**config.mk**
```make
export PLATFORM = asap7
export DESIGN_NAME = serial_add_sub_ctrl
export DESIGN_NICKNAME = d
export VERILOG_FILES = /design/src/rtl/serial_add_sub_ctrl.sv
export SDC_FILE = /design/constraint.sdc
export NUM_CORES = 1
export LEC_CHECK = 0
export ABC_AREA = 0
export BUFFER_PORTS_ARGS = -buffer_cell BUFx2_ASAP7_75t_R
export CORE_AREA = 1 1 7.7 10.5
export CORNER = TC
export DETAILED_ROUTE_END_ITERATION = 10
export DIE_AREA = 0 0 8.7 11.5
export GPL_TIMING_DRIVEN = 0
export PLACE_DENSITY = 0.76
export REMOVE_ABC_BUFFERS = 1
export SKIP_CTS_REPAIR_TIMING = 1
export SLEW_MARGIN = 20
export SYNTH_ARGS = -nofsm -noshare
export SYNTH_HDL_FRONTEND = slang
export SYNTH_SLANG_ARGS = --single-unit
export TNS_END_PERCENT = 30
```
**constraint.sdc**
```tcl
# times in ps, capacitances in fF
create_clock -name clk -period 213 [get_ports clk]
set_input_delay 63.9 -clock clk [delete_from_list [all_inputs] [get_ports clk]]
set_output_delay 63.9 -clock clk [all_outputs]
set_load 2 [all_outputs]
```
**src/rtl/serial_add_sub_ctrl.sv**
```systemverilog
// serial_add_sub_ctrl: bit-serial adder/subtractor with a three-state controller.
// A single 1-bit full adder/subtractor slice walks the operands LSB first with a
// registered carry (add) or borrow (subtract). The result, carry/borrow-out and
// signed overflow are published together with a one-cycle done pulse.

module serial_add_sub_ctrl #(
    parameter int WIDTH = 8
) (
    input  logic             clk,
    input  logic             rst_n,
    input  logic             start,
    input  logic             sel,
    input  logic [WIDTH-1:0] a,
    input  logic [WIDTH-1:0] b,
    input  logic             cin,
    output logic             busy,
    output logic             done,
    output logic [WIDTH-1:0] result,
    output logic             cout,
    output logic             ovf
);

    // Counter holds 0..WIDTH, so it never has to wrap while bits are in flight.
    localparam int CW = $clog2(WIDTH + 1);

    typedef enum logic [1:0] {
        IDLE = 2'b00,
        RUN  = 2'b01,
        DONE = 2'b10
    } state_t;

    state_t           state_q,  state_d;
    logic [WIDTH-1:0] a_sh_q,   a_sh_d;
    logic [WIDTH-1:0] b_sh_q,   b_sh_d;
    logic             sel_q,    sel_d;
    logic             carry_q,  carry_d;
    logic [CW-1:0]    cnt_q,    cnt_d;
    logic [WIDTH-1:0] sr_q,     sr_d;
    logic             busy_q,   busy_d;
    logic             done_q,   done_d;
    logic [WIDTH-1:0] result_q, result_d;
    logic             cout_q,   cout_d;
    logic             ovf_q,    ovf_d;

    logic             bit_a;
    logic             bit_b;
    logic             sum_bit;
    logic             carry_next;
    logic             last_bit;

    // The 1-bit slice: operands are shifted right each bit, so bit 0 of the
    // latched copies is always the bit at the current counter position.
    always_comb begin
        bit_a   = a_sh_q[0];
        bit_b   = b_sh_q[0];
        sum_bit = bit_a ^ bit_b ^ carry_q;
        if (sel_q) begin
            carry_next = (~bit_a & bit_b) | (~bit_a & carry_q) | (bit_b & carry_q);
        end else begin
            carry_next = (bit_a & bit_b) | (bit_a & carry_q) | (bit_b & carry_q);
        end
        last_bit = (cnt_q == CW'(WIDTH - 1));
    end

    // Next-state and next-output logic for the IDLE/RUN/DONE controller.
    always_comb begin
        state_d  = state_q;
        a_sh_d   = a_sh_q;
        b_sh_d   = b_sh_q;
        sel_d    = sel_q;
        carry_d  = carry_q;
        cnt_d    = cnt_q;
        sr_d     = sr_q;
        busy_d   = 1'b0;
        done_d   = 1'b0;
        result_d = result_q;
        cout_d   = cout_q;
        ovf_d    = ovf_q;

        unique case (state_q)
            IDLE: begin
                if (start) begin
                    a_sh_d  = a;
                    b_sh_d  = b;
                    sel_d   = sel;
                    carry_d = cin;
                    cnt_d   = '0;
                    busy_d  = 1'b1;
                    state_d = RUN;
                end
            end

            RUN: begin
                a_sh_d  = a_sh_q >> 1;
                b_sh_d  = b_sh_q >> 1;
                sr_d    = WIDTH'({sum_bit, sr_q} >> 1);
                carry_d = carry_next;
                cnt_d   = cnt_q + CW'(1);
                if (last_bit) begin
                    // On the MSB, carry_q is the carry into the MSB, so the
                    // overflow flag is simply in-carry XOR out-carry.
                    result_d = WIDTH'({sum_bit, sr_q} >> 1);
                    cout_d   = carry_next;
                    ovf_d    = carry_q ^ carry_next;
                    done_d   = 1'b1;
                    state_d  = DONE;
                end else begin
                    busy_d = 1'b1;
                end
            end

            DONE: begin
                state_d = IDLE;
            end

            default: begin
                state_d = IDLE;
            end
        endcase
    end

    // All state and registered outputs, cleared immediately by reset.
    always_ff @(posedge clk or negedge rst_n) begin
        if (!rst_n) begin
            state_q  <= IDLE;
            a_sh_q   <= '0;
            b_sh_q   <= '0;
            sel_q    <= 1'b0;
            carry_q  <= 1'b0;
            cnt_q    <= '0;
            sr_q     <= '0;
            busy_q   <= 1'b0;
            done_q   <= 1'b0;
            result_q <= '0;
            cout_q   <= 1'b0;
            ovf_q    <= 1'b0;
        end else begin
            state_q  <= state_d;
            a_sh_q   <= a_sh_d;
            b_sh_q   <= b_sh_d;
            sel_q    <= sel_d;
            carry_q  <= carry_d;
            cnt_q    <= cnt_d;
            sr_q     <= sr_d;
            busy_q   <= busy_d;
            done_q   <= done_d;
            result_q <= result_d;
            cout_q   <= cout_d;
            ovf_q    <= ovf_d;
        end
    end

    assign busy   = busy_q;
    assign done   = done_q;
    assign result = result_q;
    assign cout   = cout_q;
    assign ovf    = ovf_q;

endmodule

```
==> results of run 1 <==
[routing by layer]
metal / vias up / global-route usage, %
M1: 845 / -
M2: 1270 / 13.8
M3: 128 / 13.4
M4: 15 / 2.53
M5: 0 / 2.13
M6: 0 / 0
M7: - / 0
[final timing paths]
path	start	endpoint	slack [ps]	depth (start not counted)
worst max register to register	state_q[0]	result[0]	-25	6
worst min register to register	a_sh_q[6]	a_sh_q[6]	55	1
min in group asynchronous	rst_n	done	42	1
max in group asynchronous	rst_n	sr_q[1]	134	1
worst max-delay path	state_q[0]	result[0]	-25	6
worst min-delay path	sel	sel_q	24	2
[Yosys cell counts, drive strengths merged]
| cell | n |
|---|---|
| AND2 | 3 |
| AND3 | 10 |
| AO21 | 6 |
| AO22 | 7 |
| AOI21 | 23 |
| BUF | 12 |
| DFFASRHQN | 43 |
| INV | 37 |
| MAJ | 1 |
| NAND2 | 10 |
| NAND3 | 2 |
| NOR2 | 3 |
| NOR3 | 1 |
| OA21 | 12 |
| OA211 | 14 |
| OAI21 | 3 |
| OR3 | 14 |
| OR4 | 1 |
| TIEHI | 1 |
| XNOR2 | 3 |
[stage by stage]
stage / cells / TNS (ps) / worst slack, ps
3_5_place_dp: 336 / -4256 / -161
4_1_cts: 344 / -4604 / -169
6_report: 376 / -541 / -24.6
2_1_floorplan: 236 / -2654 / -112
5_1_grt: 376 / -809 / -30.2
3_3_place_gp: 336 / -4271 / -158
[flip-flops by register name, indices dropped and copies added (netlist names), 2 cells and up]
register	flops
cnt_q	4
a_sh_q	8
result	8
b_sh_q	8
state_q	2
sr_q	7
[cells by family (layout without fill, tap and decap cells)]
| logic type | after synthesis | in the layout |
|---|---|---|
| AO/OA/AOI/OAI | 65 | 67 |
| XOR/XNOR | 3 | 3 |
| adder cells (fa/ha/maj) | 1 | 1 |
| buffers and inverters | 49 | 107 |
| flip-flops | 43 | 43 |
| other | 1 | 43 |
| AND/OR/NAND/NOR | 44 | 44 |
[cell usage in the layout (no fill, tap or decap), types with 2 or more instances in the layout]
master                    n
OA21x2_ASAP7_75t_R       13
OA211x2_ASAP7_75t_R      14
BUFx3_ASAP7_75t_R        34
AO21x1_ASAP7_75t_R        5
NAND2x1_ASAP7_75t_R       9
AND2x2_ASAP7_75t_R        2
BUFx2_ASAP7_75t_R        27
DFFASRHQNx1_ASAP7_75t_R  43
XNOR2x2_ASAP7_75t_R       3
INVx1_ASAP7_75t_R        34
AO22x1_ASAP7_75t_R        7
NOR2x1_ASAP7_75t_R        3
OAI21x1_ASAP7_75t_R       3
BUFx6f_ASAP7_75t_R        4
INVx3_ASAP7_75t_R         2
TIEHIx1_ASAP7_75t_R      43
AO21x2_ASAP7_75t_R        2
AOI21x1_ASAP7_75t_R      23
OR3x1_ASAP7_75t_R        14
AND3x1_ASAP7_75t_R       10
[report_power, final]
part           internal [mW]  switching (mW)  total [mW]
clock                 0.0527          0.0759       0.129
combinational          0.357           0.295       0.652
sequential             0.391          0.0957       0.486
total                  0.800           0.466        1.27
[worst max-delay path: stages, from the launching register on]
cell                     delay [ps]
DFFASRHQNx1_ASAP7_75t_R          86
INVx3_ASAP7_75t_R                15
AND2x6_ASAP7_75t_R               28
NAND3x2_ASAP7_75t_R              30
INVx3_ASAP7_75t_R                23
NAND2x1_ASAP7_75t_R              15
OA21x2_ASAP7_75t_R               23
[layout make-up]
| type | count | area (um2) |
|---|---|---|
| Clock buffer | 8 | 0.714 |
| Tap cell | 68 | 1.98 |
| Timing Repair inverter | 3 | 0.248 |
| Inverter | 37 | 1.81 |
| Multi-Input combinational cell | 115 | 12.5 |
| Fill cell | 324 | 20.4 |
| Timing Repair Buffer | 59 | 5.13 |
| Sequential cell | 43 | 16.3 |
| Tie cell | 43 | 1.88 |
==> out/qor.yml, run 1 <==
outcome: "finished with violations"
violations: "negative setup slack"
gpl.final_weighted_congestion: 0.491
timing.hold.ws_ps: 24.1
route.top_layer_used: "M5"
synth-xor-area-share_pct: 1.54
clockRootBuffer: "BUFx2_ASAP7_75t_R"
timing.final.ws_setup_ps: -24.6
max_slew.worst_pin.slew_ps: 191
portBuffers: 32
vias_per_cell: 6.01
power-per-cell-area_nw_per_um2: 31200
maxCapViolCount: 0
io_pins: 33
grt_max_degree: 44
p_leak_nw: 28.8
ys_ff_latch: 43
tritoncts: "built"
globalRoute.totalOverflow: 0
synthesis.area_per_instance_um2: 0.152
report.final.setup_viol: 41
synth_simple_gate_area_share_pct: 13.6
min_period_over_period_pct: 112
synth_compound_area_share_pct: 23.4
cts-htree-levels: 2
place.detailed.hpwl_um: 352
clock-sinks: 43
detail_route.first_pass.iterations: 2
m4_length_um: 50
cts_made_buffers: 5
yosys.area_share.adder_pct: 0.419
area_growth_pct: 29.6
grtUsageTotal_pct: 6.50
clkLatencyLatePin_ps: 55
first_global_vias: 2014
grt_first_pass_wirelength_um: 862
placement_rows: 34
synth_cell_type_count: 27
final_cell_area_um2: 40.6
hold_class: "in -> reg"
period_needed_ps: 238
clkTransAtPathRegs_ps: 39
sum_of_routed_wire_length_over_all_layers_um: 591
required_ps: 252
final_util_pct: 66.6
dr_wl_m3_um: 322
timing.fmax_mhz: 4210
worst_voltage_drop_across_the_vdd_grid_v: 0.00679
final_layout_size_suffix_gt1_share_pct: 36.0
timing_max_transition_violations_final: 0
total_power_mw: 1.27
initial_core_util_pct: 51.4
synth-seq-area-share_pct: 52.0
synth-warning-count: 1
main_combinational_cell_family_by_area_after_synthesis: "compound AO/OA/AOI/OAI gates"
synthesis.area_um2: 31.3
die_width_um: 8.70
die_area_um2: 100
drc: 0
setup.worst_path.class: "reg -> reg"
clock_path_buffers: 2
num_vias: 2258
unrepaired_setup_endpoints_after_global_routing: "true"
route.antenna.remaining_nets: 0
arrival_ps: 277
fin_skew_ps: 5.12
num_antenna_cells: 0
final_net_count: 328
worst-path-max-fanout: 6
routed_wire_length_per_instance_um: 1.57
drtIter0Drc: 33
routed_length_on_m2_um: 205
report.final.hold_viol_count: 0
endpoint_kind: "register"
synth_top_area_share_pct: 52.0
core_um2: 61.0
dpl-instance-area_um2: 36.4
yosys.area.top_type: "DFFASRHQNx1_ASAP7_75t_R"
height_of_the_die_um: 11.5
synth_cells: 206
start_kind: "register"
synth.area.top_cells: "DFFASRHQNx1_ASAP7_75t_R, AOI21x1_ASAP7_75t_R, OA211x2_ASAP7_75t_R, INVx1_ASAP7_75t_R, OA21x2_ASAP7_75t_R"
slew_headroom_pct: 40.4
Note: power is estimated with default switching activity, not from simulation.
==> run 2, diff against run 1 <==
BUFFER_PORTS_ARGS = -buffer_cell BUFx4_ASAP7_75t_R   (was -buffer_cell BUFx2_ASAP7_75t_R)
==> run 2 against run 1 <==
  * The run still ends with negative setup slack unresolved
  * Core utilization shrank 0.60 points
  * Clock skew grew 0.56 ps
  * Setup slack lost 1.4 ps
  * Maximum frequency shrank 0.58%
  * First-iteration DRC count shrank 55%
  * Sequential cell count is the same
  * Critical endpoint is now result[3]
  * Global-route usage grew 0.25 points
  * Highest routed layer unchanged
==> out/qor.yml, run 2 (synthesis results as in run 1) <==
outcome: "finished with violations"
violations: "negative setup slack"
clkTransAtPathRegs_ps: 41
detail_route.first_pass.iterations: 2
critical_path.cell_chain: "INVx3 > AND2x6 > NAND3x2 > INVx3 > NAND2x1 > OA21x2"
endpoint_kind: "register"
m4_length_um: 48
fillers: 335
crit_path_top_delay_cell: "DFFASRHQNx1_ASAP7_75t_R"
timing.final.ws_setup_ps: -26.0
route.antenna.remaining_nets: 0
min_period_over_period_pct: 112
vias_per_cell: 5.99
cts_made_buffers: 5
final_util_pct: 66.0
place.detailed.hpwl_um: 368
dpl-instance-area_um2: 37.3
routed_length_on_m2_um: 195
timing.hold.ws_ps: 17.9
cell_repeated_most_along_the_worst_path: "INVx3_ASAP7_75t_R"
cts-htree-levels: 2
slew_headroom_pct: 67.0
unrepaired_setup_endpoints_after_global_routing: "true"
clockRootBuffer: "BUFx2_ASAP7_75t_R"
p_leak_nw: 27.9
die_width_um: 8.70
routed_wire_length_per_instance_um: 1.53
timing_max_transition_violations_final: 0
area_growth_pct: 28.4
num_antenna_cells: 0
final_cell_mix: "DFFASRHQNx1_ASAP7_75t_R, TIEHIx1_ASAP7_75t_R, INVx1_ASAP7_75t_R"
power-per-cell-area_nw_per_um2: 30900
core_um2: 61.0
worstPathBufferInverterCount: 2
depth_of_the_most_critical_reg_to_reg_path: 6
arrival_ps: 279
clock-sinks: 43
fin_skew_ps: 5.67
final_layout_size_suffix_gt1_share_pct: 33.1
height_of_the_die_um: 11.5
placement_rows: 34
max_slew.worst_pin.slew_ps: 106
report.final.hold_viol_count: 0
drtIter0Drc: 15
first_global_vias: 2003
grt_max_degree: 44
num_vias: 2179
period_needed_ps: 239
portBuffers: 32
regToRegStartpoint: "state_q[0]"
final_net_count: 316
hold_class: "in -> async"
io_pins: 33
grt_first_pass_wirelength_um: 889
gpl.final_weighted_congestion: 0.481
globalRoute.totalOverflow: 0
start_kind: "register"
tritoncts: "built"
grtUsageTotal_pct: 6.75
worst_voltage_drop_across_the_vdd_grid_v: 0.00655
timing.rr.end: "result[3]"
clkLatencyLatePin_ps: 55
die_area_um2: 100
timing.fmax_mhz: 4180
clock_path_buffers: 2
dr_wl_m3_um: 302
drc: 0
worst-path-max-fanout: 6
sum_of_routed_wire_length_over_all_layers_um: 558
final_cell_area_um2: 40.2
critical_path.top_delay_family: "flip-flops"
report.final.setup_viol: 39
initial_core_util_pct: 51.4
setup.worst_path.class: "reg -> reg"
maxCapViolCount: 0
cp_slowest_stage_delay_ps: 85
required_ps: 253
regToRegSetupSlack_ps: -26
==> run 2: worst max path at each step <==
| stage | from | endpoint | slack, ps | cells past startpoint |
|---|---|---|---|---|
| after floorplan | state_q[0] | cout | -112 | 6 |
| after global placement | state_q[0] | cout | -159 | 6 |
| after detailed placement | state_q[0] | cout | -161 | 6 |
| after CTS | state_q[0] | result[7] | -166 | 6 |
| after global routing | state_q[0] | result[5] | -30 | 6 |
| final | state_q[0] | result[3] | -26 | 6 |
==> run 2: final cells by class <==
cell class | count | area, um2 | area share [%]
repair buffers | 49 | 5.10 | 12.7
clock inverters | 1 | 0.0875 | 0.217
multi-input cells | 114 | 12.3 | 30.7
well taps | 68 | 1.98 | 4.93
repair inverters | 2 | 0.131 | 0.326
inverters | 37 | 1.75 | 4.35
clock buffers | 7 | 0.642 | 1.59
flip-flops and latches | 43 | 16.3 | 40.5
tie cells | 43 | 1.88 | 4.68
==> run 2: metal layers <==
metal / part of all wire, % / GRT usage, % / vias up
M7: 0 / 0 / -
M5: 2.2 / 2.08 / 0
M1: - / - / 819
M3: 54 / 14.4 / 111
M2: 35 / 13.7 / 1235
M6: 0 / 0 / 0
M4: 8.6 / 2.73 / 14
==> run 2: stage by stage <==
step	cells	setup WS, ps	setup TNS, ps	power [mW]
5_1_grt	364	-29.8	-720	1.29
3_5_place_dp	336	-161	-4328	1.06
4_1_cts	344	-166	-4692	1.18
2_1_floorplan	236	-112	-2654	0.946
3_3_place_gp	336	-159	-4309	1.05
6_report	364	-26.0	-497	1.24
==> run 2: power by group <==
group	total [mW]	leakage, nW	internal (mW)	switching (mW)
sequential	0.486	7.68	0.390	0.0959
clock	0.129	0.819	0.0505	0.0781
combinational	0.628	19.4	0.342	0.285
==> run 3, diff against run 2 <==
PLACE_DENSITY = 0.78   (was 0.76)
==> run 3 against run 2 <==
  * The run still ends with negative setup slack unresolved
  * Critical endpoint is now result[1]
  * Highest routed layer unchanged
  * Final area is 0.11% lower
  * Global-route usage shrank 0.38 points
  * Cell count down 0.55%
  * Sequential power is essentially flat
  * Die area did not move
  * Via count fell by 2.2%
==> out/qor.yml, run 3 (synthesis results as in run 1) <==
critical_path.cell_chain: "INVx3 > AND2x6 > NAND3x2 > INVx3 > NAND2x1 > OA21x2"
gpl.final_weighted_congestion: 0.497
period_needed_ps: 253
dr_wl_m3_um: 286
cts-htree-levels: 2
power_frac_comb_pct: 50.0
drc: 0
final_net_count: 314
placement_rows: 34
outcome: "finished with violations"
clock-sinks: 43
vias_per_cell: 5.88
grt_first_pass_wirelength_um: 839
tritoncts: "built"
sum_of_routed_wire_length_over_all_layers_um: 544
internal_power_mw: 0.788
setup.worst_path.class: "reg -> reg"
start_kind: "register"
grt_max_degree: 44
routed_wire_length_per_instance_um: 1.50
unrepaired_setup_endpoints_after_global_routing: "true"
report.final.setup_viol: 39
maxCapViolCount: 0
dpl-instance-area_um2: 37.3
timing_max_transition_violations_final: 0
grtUsageTotal_pct: 6.37
fin_skew_ps: 5.18
first_global_vias: 1881
cp_slowest_stage_delay_ps: 94
globalRoute.totalOverflow: 0
drtIter0Drc: 40
final_layout_size_suffix_gt1_share_pct: 33.3
timing.final.ws_setup_ps: -39.9
height_of_the_die_um: 11.5
report.final.hold_viol_count: 0
slew_headroom_pct: 62.5
total_power_mw: 1.24
core_um2: 61.0
final.setup.tns_ps: -968
m4_length_um: 46
pwr-share-seq_pct: 39.3
detail_route.first_pass.iterations: 2
endpoint_kind: "register"
die_area_um2: 100
worstPathBufferInverterCount: 2
initial_core_util_pct: 51.4
layout.area.seq_um2: 16.3
arrival_ps: 292
crit_path_top_delay_cell: "DFFASRHQNx1_ASAP7_75t_R"
clockRootBuffer: "BUFx2_ASAP7_75t_R"
violations: "negative setup slack"
hold_class: "in -> async"
clkLatencyLatePin_ps: 53
regToRegStartpoint: "state_q[0]"
die_width_um: 8.70
multi_input_area_um2: 12.4
num_antenna_cells: 0
critical_path.top_delay_family: "flip-flops"
worst_voltage_drop_across_the_vdd_grid_v: 0.00606
timing.fmax_mhz: 3950
max_slew.worst_pin.slew_ps: 120
place.detailed.hpwl_um: 350
power_switching_mw: 0.449
clkTransAtPathRegs_ps: 37
cell_repeated_most_along_the_worst_path: "INVx3_ASAP7_75t_R"
worst-path-max-fanout: 7
num_vias: 2130
power-per-cell-area_nw_per_um2: 30800
layout.cells.non_filler: 362
final_cell_mix: "DFFASRHQNx1_ASAP7_75t_R, TIEHIx1_ASAP7_75t_R, INVx1_ASAP7_75t_R"
clkPwrFrac_pct: 10.7
cts_made_buffers: 5
portBuffers: 32
routed_length_on_m2_um: 196
fillers: 318
timing.critical_path.from: "state_q[0]"
required_ps: 252
min_period_over_period_pct: 119
p_leak_nw: 27.9
netSwitchingFraction_pct: 36.3
place_inst: 336
io_pins: 33
route.antenna.remaining_nets: 0
clock_path_buffers: 2
final_cell_area_um2: 40.2
area_growth_pct: 28.3
==> run 3: cell types whose count changed in the layout (fill, tap and decap cells not counted), sizes merged <==
| cell | delta |
|---|---|
| AO21 | -1 |
| BUF | -1 |
| OA21 | +1 |
| INV | -1 |
==> run 3: final cells by class <==
| class | count | area share, % |
|---|---|---|
| timing repair inverter | 2 | 0.327 |
| tie | 43 | 4.68 |
| clock buffer | 8 | 1.96 |
| inverter | 37 | 4.35 |
| timing repair buffer | 47 | 12.3 |
| multi-input combinational | 114 | 30.9 |
| sequential | 43 | 40.6 |
| tap | 68 | 4.93 |
==> run 3: power groups by stage <==
stage / Combinational, mW / Clock [mW] / Sequential (mW)
detailed placement: 0.550 / 0 / 0.507
global placement: 0.543 / 0 / 0.503
CTS: 0.551 / 0.134 / 0.497
finish: 0.619 / 0.132 / 0.486
floorplan: 0.455 / 0 / 0.491
global route: 0.646 / 0.141 / 0.494
==> run 3: stage by stage <==
stage                     util [%]  hold slack [ps]  setup WS (ps)
after global routing          65.9             19.4          -46.4
after CTS                     62.5             22.5           -167
after floorplan                  -             42.7           -112
after global placement        61.2             56.6           -157
after detailed placement      61.2             57.4           -160
final                         65.9             16.6          -39.9
==> run 3: final timing paths <==
check / end / slack [ps] / cells after the start
min: b_sh_q[5] / 17 / 1
min in group clk: sel_q / 31 / 2
max reg2reg: result[1] / -40 / 6
max in group asynchronous: state_q[0] / 154 / 1
min reg2reg: b_sh_q[5] / 55 / 1
max: result[1] / -40 / 6
==> run 3: routing by layer <==
layer,vias up,share of wire [%],GRT usage [%]
M1,815,-,-
M2,1181,36,13.4
M3,117,53,13.2
M4,17,8.5,2.41
M5,0,2.8,2.21
M6,0,0,0
M7,-,0,0
